`config.mk`:
```
export PLATFORM = asap7
export DESIGN_NAME = interrupt_dispatcher
export DESIGN_NICKNAME = d
export VERILOG_FILES = /design/src/rtl/interrupt_pkg.sv /design/src/rtl/irq_vector_gen.sv /design/src/rtl/interrupt_dispatcher.sv
export SDC_FILE = /design/constraint.sdc
export NUM_CORES = 1
export LEC_CHECK = 0
export BUFFER_PORTS_ARGS = -buffer_cell BUFx3_ASAP7_75t_R
export CAP_MARGIN = 20
export CORE_ASPECT_RATIO = 0.5
export CORE_UTILIZATION = 51
export CORNER = TC
export CTS_BUF_LIST = BUFx8_ASAP7_75t_R
export CTS_CLUSTER_SIZE = 24
export DETAILED_ROUTE_END_ITERATION = 8
export PLACE_DENSITY = 0.95
export SYNTH_ARGS = -nofsm -noshare
export SYNTH_HDL_FRONTEND = slang
export SYNTH_SLANG_ARGS = --single-unit
```
`constraint.sdc`:
```
# times in ps, capacitances in fF
create_clock -name clk -period 340 [get_ports clk]
set_input_delay 51 -clock clk [delete_from_list [all_inputs] [get_ports clk]]
set_output_delay 51 -clock clk [all_outputs]
set_load 1 [all_outputs]
```
`src/rtl/interrupt_pkg.sv`:
```
// -----------------------------------------------------------------------------
// interrupt_pkg
//   Definitions shared by the interrupt path: the InterruptController and
//   the interrupt_dispatcher that sits between the controller and the CPU.
//
//   Contents:
//     WORD_W     - machine word width (12 bits)
//     IRQ_NONE   - next_interrupt value meaning "nothing pending"
//     disp_state_t - dispatcher FSM encoding (IDLE=0, REQ=1, DISMISS=2,
//                    SERVICE=3)
//     ctl_cmd_t  - one command on the controller's command bus
//     is_pending - helper: true when a next_interrupt value names a line
// -----------------------------------------------------------------------------
package interrupt_pkg;

  localparam int WORD_W = 12;

  typedef logic [WORD_W-1:0] word_t;

  localparam word_t IRQ_NONE = 12'o7777;

  typedef enum logic [1:0] {
    ST_IDLE    = 2'd0,
    ST_REQ     = 2'd1,
    ST_DISMISS = 2'd2,
    ST_SERVICE = 2'd3
  } disp_state_t;

  // One cycle's worth of traffic on the controller command bus.
  typedef struct packed {
    logic  dismiss;
    logic  create;
    word_t data;
  } ctl_cmd_t;

  localparam ctl_cmd_t CTL_CMD_IDLE = '{dismiss: 1'b0, create: 1'b0, data: '0};

  function automatic logic is_pending(input word_t num);
    return (num != IRQ_NONE);
  endfunction

endpackage

```
`src/rtl/irq_vector_gen.sv`:
```
// -----------------------------------------------------------------------------
// irq_vector_gen
//   Purely combinational vector address generator:
//     vector = (BASE + (num << SHIFT)) mod 2^WORD_W
//   Kept separate so trap entry logic can reuse the same table layout.
//
//   Parameters:
//     BASE   - base address of the vector table
//     SHIFT  - log2 of words per vector entry
//   Ports:
//     num    in  WORD_W  interrupt / trap number
//     vector out WORD_W  handler address
// -----------------------------------------------------------------------------
module irq_vector_gen
  import interrupt_pkg::*;
#(
  parameter logic [WORD_W-1:0] BASE  = 12'o0100,
  parameter int                SHIFT = 1
) (
  input  logic [WORD_W-1:0] num,
  output logic [WORD_W-1:0] vector
);

  logic [WORD_W-1:0] offset;

  // Bits shifted out the top are dropped: the table wraps modulo 2^WORD_W,
  // so large software numbers still land on a well-defined address.
  assign offset = num << SHIFT;
  assign vector = BASE + offset;

endmodule

```
`src/rtl/interrupt_dispatcher.sv`:
```
// -----------------------------------------------------------------------------
// interrupt_dispatcher
//   Sits between the InterruptController and the CPU core. It watches the
//   controller's next_interrupt, raises a request/acknowledge handshake to
//   the CPU when interrupts are enabled and no handler is active, supplies
//   the handler vector, dismisses the taken interrupt at the controller, and
//   tracks single-level in-service state until the CPU returns.
//   It also owns the controller command bus, passing CPU software
//   create/dismiss commands through except in the one cycle it needs the bus.
//
//   CPU handshake: irq_req rises with irq_num/irq_vector valid and all three
//   stay stable until the CPU pulses irq_ack; the request drops on the edge
//   that samples irq_ack. cpu_busy=1 in a cycle means the CPU command
//   presented that cycle was not forwarded and must be reissued.
//
//   Ports:
//     clk, rst        clock, asynchronous active-low reset
//     next_interrupt  highest-priority pending number (IRQ_NONE = none)
//     ie_set, ie_clr  enable / disable strobes (clear wins)
//     irq_ack         CPU takes the request
//     irq_return      CPU returns from the handler
//     cpu_dismiss, cpu_create, cpu_data   CPU software command
//     irq_req, irq_vector, irq_num        request, handler address, number
//     ie, in_service  enable flag, handler active
//     cpu_busy        CPU command rejected this cycle
//     ctl_dismiss, ctl_create, ctl_data   controller command bus
//     dbg_state       current FSM state (interrupt_pkg::disp_state_t)
// -----------------------------------------------------------------------------
module interrupt_dispatcher
  import interrupt_pkg::*;
#(
  parameter logic [WORD_W-1:0] VECTOR_BASE  = 12'o0100,
  parameter int                VECTOR_SHIFT = 1
) (
  input  logic              clk,
  input  logic              rst,
  input  logic [WORD_W-1:0] next_interrupt,
  input  logic              ie_set,
  input  logic              ie_clr,
  input  logic              irq_ack,
  input  logic              irq_return,
  input  logic              cpu_dismiss,
  input  logic              cpu_create,
  input  logic [WORD_W-1:0] cpu_data,
  output logic              irq_req,
  output logic [WORD_W-1:0] irq_vector,
  output logic [WORD_W-1:0] irq_num,
  output logic              ie,
  output logic              in_service,
  output logic              cpu_busy,
  output logic              ctl_dismiss,
  output logic              ctl_create,
  output logic [WORD_W-1:0] ctl_data,
  output logic [1:0]        dbg_state
);

  // ---------------------------------------------------------------------------
  // Registered state
  // ---------------------------------------------------------------------------
  disp_state_t       state_q, state_d;
  logic              ie_q, ie_d;
  logic              irq_req_q, irq_req_d;
  logic [WORD_W-1:0] irq_num_q, irq_num_d;
  logic              in_service_q, in_service_d;

  always_ff @(posedge clk or negedge rst) begin
    if (!rst) begin
      state_q      <= ST_IDLE;
      ie_q         <= 1'b0;
      irq_req_q    <= 1'b0;
      irq_num_q    <= IRQ_NONE;
      in_service_q <= 1'b0;
    end else begin
      state_q      <= state_d;
      ie_q         <= ie_d;
      irq_req_q    <= irq_req_d;
      irq_num_q    <= irq_num_d;
      in_service_q <= in_service_d;
    end
  end

  // ---------------------------------------------------------------------------
  // Enable flag: independent of the FSM, clear beats set.
  // ---------------------------------------------------------------------------
  always_comb begin
    ie_d = ie_q;
    if (ie_clr) begin
      ie_d = 1'b0;
    end else if (ie_set) begin
      ie_d = 1'b1;
    end
  end

  // ---------------------------------------------------------------------------
  // Next-state and registered-output logic
  // ---------------------------------------------------------------------------
  always_comb begin
    state_d      = state_q;
    irq_req_d    = irq_req_q;
    irq_num_d    = irq_num_q;
    in_service_d = in_service_q;

    unique case (state_q)
      ST_IDLE: begin
        // Uses the registered enable, so an ie_set takes one edge to count.
        if (ie_q && is_pending(next_interrupt)) begin
          state_d   = ST_REQ;
          irq_num_d = next_interrupt;
          irq_req_d = 1'b1;
        end
      end

      ST_REQ: begin
        // The number is frozen here; a later higher-priority arrival waits
        // for the next pass through IDLE. ie changes do not cancel.
        if (irq_ack) begin
          state_d   = ST_DISMISS;
          irq_req_d = 1'b0;
        end
      end

      ST_DISMISS: begin
        state_d      = ST_SERVICE;
        in_service_d = 1'b1;
      end

      ST_SERVICE: begin
        // Single-level: nothing is requested until the handler returns.
        // irq_num stays readable until the next capture.
        if (irq_return) begin
          state_d      = ST_IDLE;
          in_service_d = 1'b0;
        end
      end

      default: begin
        state_d = ST_IDLE;
      end
    endcase
  end

  // ---------------------------------------------------------------------------
  // Combinational outputs: controller command bus mux and CPU back-pressure
  // ---------------------------------------------------------------------------
  ctl_cmd_t ctl_cmd;
  logic     cpu_busy_c;

  always_comb begin
    ctl_cmd    = CTL_CMD_IDLE;
    cpu_busy_c = 1'b0;
    if (!rst) begin
      // Drop any command while reset is held so the controller sees nothing.
      ctl_cmd    = CTL_CMD_IDLE;
      cpu_busy_c = 1'b0;
    end else if (state_q == ST_DISMISS) begin
      ctl_cmd.dismiss = 1'b1;
      ctl_cmd.create  = 1'b0;
      ctl_cmd.data    = irq_num_q;
      cpu_busy_c      = cpu_dismiss | cpu_create;
    end else begin
      ctl_cmd.dismiss = cpu_dismiss;
      ctl_cmd.create  = cpu_create;
      ctl_cmd.data    = cpu_data;
    end
  end

  // ---------------------------------------------------------------------------
  // Vector generation from the registered number: valid alongside irq_req.
  // ---------------------------------------------------------------------------
  irq_vector_gen #(
    .BASE  (VECTOR_BASE),
    .SHIFT (VECTOR_SHIFT)
  ) u_vector_gen (
    .num    (irq_num_q),
    .vector (irq_vector)
  );

  assign irq_req     = irq_req_q;
  assign irq_num     = irq_num_q;
  assign ie          = ie_q;
  assign in_service  = in_service_q;
  assign cpu_busy    = cpu_busy_c;
  assign ctl_dismiss = ctl_cmd.dismiss;
  assign ctl_create  = ctl_cmd.create;
  assign ctl_data    = ctl_cmd.data;
  assign dbg_state   = state_q;

endmodule

```
After elaboration in Yosys (flattened, before gate mapping)
Index checks and enable logic that the tools add are counted.

cells by class
  $add $sub $neg = 1
  bitwise operators = 1
  equality and inequality tests = 7
  multiplexer cells = 15
  reductions and logical operators = 9

operator list
  cell                                            number
  two-way mux 14 bit                              2
  adder 7 x 12 -> 12 bit (first input constant)   1
  != test 12 bit (second input constant)          1
  case mux 2 bit (4 select lines)                 1
  two-way mux 1 bit                               7
  two-way mux 2 bit                               3
  != test 2 bit (second input constant)           3
  AND reduction 3 bit                             2
  nonzero test 2 bit                              3
  == test 2 bit (second input constant)           2
  case mux 1 bit (2 select lines)                 2
  AND reduction 2 bit                             2
  == test 2 x 1 -> 1 bit (second input constant)  1
  zero test 2 bit                                 1
  logical AND 1 bit                               1
  bitwise OR 1 bit                                1

storage, ports and cells
  register bits = 17
  output and inout bits = 44

Logic depth before layout (Yosys ltp)
Gate-level depths: netlist (run 1).

  depth in word-level cells = 4
  depth in mapped cells = 7
  gate-level depth less buffers = 4

Cells and area by module
From an unflattened synthesis (run 1), not the netlist that was laid out.

unflattened totals
  cells, all modules = 151
  area total of the unflattened synthesis = 18.531 sq um

by module, submodules not included
  module                cells each  area an instance (sq um)  seq. area each (sq um)  instances
  interrupt_dispatcher  134         16.592                    6.444                   1
  irq_vector_gen        17          1.939                     0.000                   1

Worst setup path before layout (run 1)
No wires, ideal clock.

  kind = flip-flop to output port
  from = register state_q[1], in the netlist dbg_state[1]
  to = output ctl_data[10]
  buffers on the path = 1
  required time = 289.0 ps
  arrival time = 189.0 ps
  stages on the path, launching flop included = 6
  path slack = 100.0 ps
  path through = DFFASRHQNx1 > INVx2 > NAND2x1 > BUFx2 > AO21x1 > AND2x2

between the ends
  longest elaborated chain between the ends = 3

RTL lines
  item                      line                         RTL
  start: declaration        interrupt_dispatcher.sv:60   disp_state_t state_q, state_d;
  start signal: assignment  interrupt_dispatcher.sv:74   state_q <= state_d;
  == test 2 bit             interrupt_dispatcher.sv:155  end else if (state_q == ST_DISMISS) begin
  two-way mux 14 bit        interrupt_dispatcher.sv:155
  two-way mux 14 bit        interrupt_dispatcher.sv:151  if (!rst) begin
  end: declaration          interrupt_dispatcher.sv:53   output logic [WORD_W-1:0] ctl_data,

Every way passes these cells.

Worst setup path after layout (run 1)
  from = register state_q[0], in the netlist dbg_state[0]
  to = output ctl_data[5]

The elaborated chain is that of the path after synthesis.

==> flow_summary_export.csv, run 1 <==
group,metric,value,unit
setup_path,critPathCaptureType,"primary output",
sta,hold_viol_final,0,
clock_tree,cts_root_buffer,"BUFx8",
layout,nNetsFinal,261,
setup_path,slowest_stage,"DFFASRHQNx1",
synth,ys_warn_count,1,
placement,io_buffers,74,
setup_path,arrival,274,ps
drt,m3_wirelength,230,um
placement,dp_cells,254,
setup_path,reg2regPathDepth,5,
layout,drive_gt1_frac,0.500,
sta,setup_violations,0,
run_status,status,"completed",
synth,yosys-top-cells-count,"DFFASRHQNx1, AO21x1, INVx1",
setup_path,start_kind,"flip-flop",
floorplanning,core,34.1,um2
synth,synth-seq-area-share,0.354,
layout,final_cells,258,
sta,skew,1.59,ps
global_route,grt_start_max_net_pins,33,
synth,synthCells,146,
synth,async_flop_share,1.00,
drt,vias,1745,
placement,dp_hpwl,366,um
drt,vias_per_cell,6.76,
clock_tree,cts_tree,"done",
sta,fin_crit_sh,0.955,
sta,hold_ws,14.5,ps
floorplanning,die_w,10.5,um
synth,netlist_area,18.2,um2
floorplanning,num_rows,15,
layout,post-route-util,0.753,
run,maxCapViolations,0,
global_route,grt_pass1_wl,720,um
drt,m2_length,146,um
synth,yosys.area.top_type,"DFFASRHQNx1",
synth,synth_top_area_frac,0.354,
synth,avgSynthCellArea,0.125,um2
setup_path,path_class,"flip-flop to primary output",
setup_path,r2r_setup_slack,70,ps
synth,synth.area.top_cells,"DFFASRHQNx1, AO21x1, AND2x2",
layout,nFillCells,166,
pwr,peakVddDrop,4960,uV
layout,antenna_cells,0,
synth,synth-seq-cells,17,
global_route,grt_pass1_vias,1632,
drt,wl_m4,58,um
pwr,p_leak,20.8,nW
setup_path,required,289,ps
drt,wl_per_cell,1.83,um
global_route,grt.total_usage,0.0896,
worst_hold_path,min_path_type,"primary input to asynchronous set/reset pin",
drt,drt_wl_total,473,um
layout,area_growth,41.0,%
clock_tree,post-cts-setup-buffers,0,
setup_path,path_max_fanout,11,
sta,drv_slew,0,
synth,synth_flop_cell,"DFFASRHQNx1",
drt,ant_nets,0,
sta,tns,0,ps
sta,clock.fmax,3080,MHz
synth,yosys.cell_count.top_type,"DFFASRHQNx1",
drt,dr.pass1.iters,4,
global_route,grt_overflow,0,
setup_path,max_stage_delay,95,ps
floorplanning,ios,76,
clock_tree,htree_levels,1,
sta,max_slew_margin,0.693,
setup_path,crit_chain,"BUFx3 -> AND3x1 -> AO21x1 -> AND2x2 -> BUFx3",
pwr,power_density,19300,mW/mm2
drt,first_iter_violations,30,
clock_tree,clock_latency,44,ps
setup_path,reg2reg_to,"irq_num[6]$_DFFE_PN1P_",
placement,place.gp.congestion,0.545,
drt,drc_errors,0,
clock_tree,clock-sinks,17,
floorplanning,fp.dieArea,65.1,um2
clock_tree,clk_pin_slew,14,ps
drt,top_layer_used,"M5",
sta,rsz0062_at_grt,"false",
sta,worstMarginPinSlew,98.2,ps
clock_tree,cts.path.max_buffers,2,
synth,yosysUniqueCellTypes,26,
setup_path,r2r_start,"dbg_state[0]$_DFFE_PN0P_",
setup_path,path_common_cell,"BUFx3",
floorplanning,initial_core_util,0.534,
floorplanning,die_h,6.23,um
clock_tree,cts_made_buffers,3,
sta,finalCriticalPeriod,325,ps
## cell families (layout without fill, tap and decap cells)
logic type,count (synthesis),after routing,share of synthesized area
flip-flops,17,17,0.354
buffers and inverters,32,98,0.123
AO/OA/AOI/OAI,33,33,0.192
XOR/XNOR,4,4,0.0352
AND/OR/NAND/NOR,58,58,0.291
other,2,18,0.00480
## per-stage QoR
step | power (mW) | area, um2 | worst slack (ps)
floorplan | 0.329 | 18.9 | 100
global placement | 0.435 | 25.1 | 60.5
detailed placement | 0.441 | 25.1 | 53.9
CTS | 0.493 | 25.6 | 3.60
global route | 0.511 | 25.7 | 11.3
finish | 0.496 | 25.7 | 15.3
## state kept, by name (all words and copies together) (netlist names)
| register | flops |
|---|---|
| ie | 1 |
| dbg_state | 2 |
| irq_req | 1 |
| irq_num | 12 |
| in_service | 1 |
## metal layers
metal / GRT usage / vias to the layer above
M7: 0 / -
M6: 0 / 0
M5: 0.0424 / 0
M4: 0.0345 / 57
M3: 0.190 / 177
M2: 0.173 / 878
M1: - / 633
## where the power goes
group | internal (mW) | leakage [nW] | switching, mW
Sequential | 0.103 | 3.14 | 0.0272
Clock | 0.0305 | 0.742 | 0.0196
Combinational | 0.181 | 16.9 | 0.135
## how the worst max path moves through the flow
stage	depth (start not counted)	end	slack, ps	start
2_1_floorplan	5	ctl_data[10]	100	dbg_state[1]$_DFFE_PN0P_
3_3_place_gp	5	ctl_data[0]	60	dbg_state[1]$_DFFE_PN0P_
3_5_place_dp	5	ctl_data[0]	54	dbg_state[1]$_DFFE_PN0P_
4_1_cts	5	ctl_data[0]	4	dbg_state[1]$_DFFE_PN0P_
5_1_grt	5	ctl_data[5]	11	dbg_state[0]$_DFFE_PN0P_
6_report	5	ctl_data[5]	15	dbg_state[0]$_DFFE_PN0P_
## layout by cell type (no fill, tap or decap)
cell / Yosys / layout
OR2x2: 2 / 2
TIEHIx1: 1 / 17
AOI211x1: 4 / 4
INVx2: 1 / 1
NAND3x1: 1 / 1
XNOR2x2: 3 / 3
NAND2x1: 3 / 2
AND4x1: 3 / 3
OAI22x1: 1 / 1
BUFx3: 1 / 76
TIELOx1: 1 / 1
BUFx8: 0 / 3
AND2x2: 14 / 14
OR3x1: 11 / 11
XOR2x2: 1 / 1
AND3x1: 14 / 14
AND5x1: 4 / 4
AO21x1: 16 / 16
NAND2x2: 0 / 1
OA21x2: 10 / 10
INVx1: 16 / 17
NOR2x1: 6 / 6
DFFASRHQNx1: 17 / 17
INVx6: 1 / 1
OA211x2: 2 / 2
## worst max-delay path, delay by kind of cell, from the launching register on
kind	cells	cell delay [ps]
flops	1	95
compound gates	1	23
simple gates	2	44
buf+inv	2	64
## repair_timing
action	in CTS	in global routing
hold buffers	0	0
gates resized for setup	0	1
endpoints found under the setup margin	0	11
## final cells by class
cell class / count / area [um2] / area share
clock inverters: 1 / 0.0437 / 0.00170
tie cells: 18 / 0.787 / 0.0306
clock buffers: 3 / 0.525 / 0.0204
inverters: 18 / 0.875 / 0.0340
flip-flops and latches: 17 / 6.44 / 0.251
well taps: 30 / 0.875 / 0.0340
repair buffers: 76 / 6.65 / 0.259
multi-input cells: 95 / 9.51 / 0.370
Note: power is estimated with default switching activity, not from simulation.
==> run 2, diff against run 1 <==
ABC_AREA = 1   (was default)
CORE_UTILIZATION = 52   (was 51)
==> flow_summary_export.csv, run 2 <==
group,metric,value,unit
global_route,grt_start_max_net_pins,33,
synth,yosys.cell_count.top_type,"INVx1",
floorplanning,die_h,6.26,um
clock_tree,hold_buffers,0,
floorplanning,die_w,10.5,um
synth,netlist_area,18.8,um2
setup_path,critPathCaptureType,"primary output",
floorplanning,ios,76,
synth,synth_top_area_frac,0.342,
synth,avgSynthCellArea,0.127,um2
floorplanning,core,34.3,um2
layout,nFillCells,172,
sta,tns,0,ps
placement,pre_cts_ws,77.7,ps
clock_tree,clock_latency,44,ps
sta,hold_viol_final,0,
sta,skew,1.22,ps
layout,multi_input_area,9.43,um2
synth,synth-seq-area-share,0.342,
sta,setup_violations,0,
sta,drv_slew,0,
setup_path,required,289,ps
layout,post-route-util,0.764,
global_route,grt_pass1_wl,685,um
drt,vias_per_cell,6.01,
floorplanning,num_rows,15,
sta,fin_crit_sh,0.919,
layout,drive_gt1_frac,0.530,
clock_tree,clock-sinks,17,
synth,yosysUniqueCellTypes,23,
synth,synth-seq-cells,17,
drt,ant_nets,0,
placement,dp_hpwl,366,um
layout,layout_commonest_cell,"BUFx3",
pwr,power_density,16500,mW/mm2
clock_tree,cts.path.max_buffers,2,
sta,worstMarginPinSlew,148,ps
drt,drc_errors,0,
sta,max_slew_margin,0.538,
sta,rsz0062_at_grt,"false",
global_route,grt_overflow,0,
clock_tree,htree_levels,1,
placement,place.gp.congestion,0.510,
layout,seq_area,6.44,um2
worst_hold_path,min_path_type,"primary input to asynchronous set/reset pin",
global_route,grt_pass1_vias,1582,
synth,async_flop_share,1.00,
clock_tree,clk_pin_slew,14,ps
setup_path,path_max_fanout,16,
synth,synthCells,148,
synth,synth.area.top_cells,"DFFASRHQNx1, OAI21x1, OA21x2",
setup_path,arrival,262,ps
pwr,p_leak,20.6,nW
sta,hold_ws,22.1,ps
global_route,grt.total_usage,0.0847,
clock_tree,cts_made_buffers,3,
drt,vias,1562,
floorplanning,initial_core_util,0.549,
run_status,status,"completed",
setup_path,path_class,"flip-flop to primary output",
drt,drt_wl_total,434,um
run,maxCapViolations,0,
clock_tree,cts_tree,"done",
layout,layout_common_cells,"BUFx3, INVx1, OA21x2, OAI21x1",
pwr,peakVddDrop,4170,uV
placement,io_buffers,74,
clock_tree,cts_root_buffer,"BUFx8",
layout,area_growth,39.2,%
synth,synth_flop_cell,"DFFASRHQNx1",
clock_tree,post-cts-setup-buffers,0,
drt,first_iter_violations,8,
layout,largest_reg_flops,12,
sta,finalCriticalPeriod,313,ps
setup_path,start_kind,"flip-flop",
floorplanning,fp.dieArea,65.8,um2
sta,worst_slack,27.5,ps
layout,nNetsFinal,263,
synth,ys_warn_count,1,
synth,yosys.area.top_type,"DFFASRHQNx1",
drt,dr.pass1.iters,2,
sta,clock.fmax,3200,MHz
synth,yosys-top-cells-count,"INVx1, OA21x2, OAI21x1",
layout,antenna_cells,0,
clock_tree,postCtsResizedCells,0,
drt,wl_per_cell,1.67,um
-- run 2: path summary, 6_finish.rpt --
check | to | slack [ps] | depth (start not counted) | from
worst min register to register | irq_req$_DFFE_PN0P_ | 58 | 1 | irq_req$_DFFE_PN0P_
min in group clk | irq_num[7]$_DFFE_PN1P_ | 25 | 3 | next_interrupt[7]
worst max register to register | irq_num[9]$_DFFE_PN1P_ | 98 | 4 | dbg_state[1]$_DFFE_PN0P_
worst max-delay path | ctl_create | 27 | 5 | dbg_state[0]$_DFFE_PN0P_
max in group asynchronous | irq_num[2]$_DFFE_PN1P_ | 267 | 1 | rst
worst min-delay path | ie$_DFFE_PN0P_ | 22 | 1 | rst
-- run 2: cell families (layout without fill, tap and decap cells) --
family | Yosys count | count (layout) | share of synthesized area
other | 2 | 18 | 0.00464
AND/OR/NAND/NOR | 22 | 22 | 0.132
AO/OA/AOI/OAI | 56 | 56 | 0.327
XOR/XNOR | 5 | 5 | 0.0426
buffers and inverters | 46 | 112 | 0.152
flip-flops | 17 | 17 | 0.342
-- run 2: area by class of cell --
type / instances / share of cell area
Clock buffer: 3 / 0.0200
Clock inverter: 1 / 0.00167
Inverter: 34 / 0.0628
Multi-Input combinational cell: 83 / 0.360
Sequential cell: 17 / 0.246
Tap cell: 30 / 0.0334
Tie cell: 18 / 0.0300
Timing Repair Buffer: 74 / 0.247
-- run 2: power by group --
part / leakage [nW] / switching (mW) / internal [mW]
Clock: 0.742 / 0.0194 / 0.0305
Sequential: 2.90 / 0.0181 / 0.0951
Combinational: 16.9 / 0.132 / 0.138
-- run 2: metal layers --
layer | GRT usage | vias to the layer above | wire (um)
M1 | - | 603 | -
M7 | 0 | - | 0
M3 | 0.183 | 126 | 214
M2 | 0.145 | 775 | 122
M4 | 0.0320 | 58 | 42
M6 | 0 | 0 | 0
M5 | 0.0604 | 0 | 54
-- run 2: through the flow --
| stage | cells | instance area (um2) | power [mW] |
|---|---|---|---|
| finish | 260 | 26.2 | 0.433 |
| global route | 260 | 26.2 | 0.450 |
| CTS | 260 | 26.2 | 0.436 |
| detailed placement | 256 | 25.7 | 0.386 |
| global placement | 256 | 25.7 | 0.381 |
| floorplan | 164 | 19.5 | 0.290 |
-- run 2: worst max-delay path, stage by stage (launching register included) --
cell and delay (ps):
DFFASRHQNx1 70, INVx2 21, NOR2x2 30, INVx2 40, AND3x1 33, BUFx3 18
==> run 3, diff against run 2 <==
CORE_UTILIZATION = 48   (was 52)
PLACE_DENSITY = 0.9   (was 0.95)
REMOVE_ABC_BUFFERS = 1   (was default)
clock period = 310 ps   (was 340 ps; I/O delays follow)
==> flow_summary_export.csv, run 3 (synthesized netlist as in run 2, its figures left out) <==
group,metric,value,unit
layout,layout_commonest_cell,"BUFx3",
clock_tree,clock-sinks,17,
sta,max_slew_margin,0.520,
sta,setup_violations,0,
pwr,peakVddDrop,4570,uV
pwr,total_power,0.474,mW
setup_path,required,264,ps
pwr,p_leak,20.6,nW
global_route,grt.total_usage,0.0741,
drt,drc_errors,0,
sta,drv_slew,0,
placement,io_buffers,74,
layout,largest_reg_flops,12,
sta,fin_crit_sh,0.966,
drt,vias_per_cell,5.94,
run_status,status,"completed",
layout,antenna_cells,0,
clock_tree,htree_levels,1,
floorplanning,core,38.0,um2
floorplanning,num_rows,16,
layout,nNetsFinal,263,
global_route,grt_overflow,0,
floorplanning,die_w,10.9,um
clock_tree,cts_made_buffers,3,
clock_tree,hold_buffers,0,
sta,worstMarginPinSlew,154,ps
sta,clock.fmax,3340,MHz
drt,m2_length,131,um
setup_path,arrival,253,ps
placement,dp_hpwl,350,um
setup_path,r2r_start,"dbg_state[1]$_DFFE_PN0P_",
global_route,grt_start_max_net_pins,33,
drt,vias,1556,
setup_path,path_max_fanout,16,
clock_tree,clk_pin_slew,14,ps
floorplanning,initial_core_util,0.495,
layout,area_growth,39.6,%
floorplanning,die_h,6.43,um
setup_path,path_class,"flip-flop to primary output",
floorplanning,fp.dieArea,69.8,um2
clock_tree,cts_root_buffer,"BUFx8",
drt,top_layer_used,"M5",
drt,drt_wl_total,407,um
setup_path,critPathCaptureType,"primary output",
clock_tree,clock_latency,44,ps
global_route,grt_pass1_vias,1596,
drt,first_iter_violations,5,
placement,place.gp.congestion,0.535,
sta,finalCriticalPeriod,300,ps
sta,skew,1.18,ps
drt,dr.pass1.iters,2,
drt,wl_per_cell,1.55,um
sta,rsz0062_at_grt,"false",
layout,layout_common_cells,"BUFx3, INVx1, OA21x2, OAI21x1",
layout,drive_gt1_frac,0.530,
drt,ant_nets,0,
pwr,power_density,18000,mW/mm2
floorplanning,ios,76,
run,maxCapViolations,0,
layout,nFillCells,197,
setup_path,critPathLaunch,"dbg_state[0]$_DFFE_PN0P_",
global_route,grt_pass1_wl,679,um
setup_path,start_kind,"flip-flop",
worst_hold_path,min_path_type,"primary input to asynchronous set/reset pin",
clock_tree,cts_tree,"done",
clock_tree,cts.path.max_buffers,2,
sta,tns,0,ps
sta,hold_viol_final,0,
drt,m3_wirelength,199,um
drt,wl_m4,32,um
==> run 3: worst max-delay path: stages, from the launching register on <==
cell         delay, ps
DFFASRHQNx1         70
INVx2               21
NOR2x2              32
INVx3               32
AND3x1              32
BUFx3               18
==> run 3: per-stage QoR <==
stage / utilization / hold slack (ps) / setup slack [ps] / cell area (um2) / cells
2_1_floorplan: - / 19.8 / 85.2 / 18.3 / 152
3_3_place_gp: 0.676 / 56.6 / 57.2 / 25.7 / 258
3_5_place_dp: 0.676 / 57.5 / 51.3 / 25.7 / 258
4_1_cts: 0.691 / 14.8 / 2.84 / 26.3 / 262
5_1_grt: 0.692 / 14.9 / 1.89 / 26.3 / 262
6_report: 0.692 / 12.7 / 10.4 / 26.3 / 262
==> run 3: per-layer routing <==
metal	vias to the layer above	track usage
M1	603	-
M2	789	0.141
M3	104	0.154
M4	60	0.0243
M5	0	0.0460
M6	0	0
M7	-	0
==> run 3: worst paths after layout <==
kind | slack [ps] | end | depth (start not counted)
hold / removal | 13 | in_service$_DFFE_PN0P_ | 1
min in group clk | 21 | irq_num[10]$_DFFE_PN1P_ | 3
setup reg to reg | 71 | irq_num[9]$_DFFE_PN1P_ | 4
setup / recovery | 10 | ctl_create | 5
hold reg to reg | 57 | irq_req$_DFFE_PN0P_ | 1
max in group asynchronous | 245 | irq_num[11]$_DFFE_PN1P_ | 1
==> run 3: repair_timing <==
| action | in CTS | in global routing |
|---|---|---|
| setup buffers | 0 | 0 |
| hold endpoints to repair | 0 | 0 |
| gates resized for setup | 0 | 1 |
| setup endpoints to repair | 0 | 13 |
==> run 3: final cells by class <==
cell class | count | area [um2] | area share
clock buffer | 3 | 0.525 | 0.0200
tap | 32 | 0.933 | 0.0355
clock inverter | 1 | 0.0437 | 0.00166
timing repair buffer | 74 | 6.47 | 0.246
multi-input combinational | 83 | 9.43 | 0.359
sequential | 17 | 6.44 | 0.245
inverter | 34 | 1.66 | 0.0632
tie | 18 | 0.787 | 0.0299
==> run 3: power breakdown <==
group / internal [mW] / leakage (nW) / switching [mW]
Combinational: 0.152 / 16.9 / 0.144
Sequential: 0.104 / 2.90 / 0.0198
Clock: 0.0335 / 0.742 / 0.0207
Total: 0.290 / 20.6 / 0.184
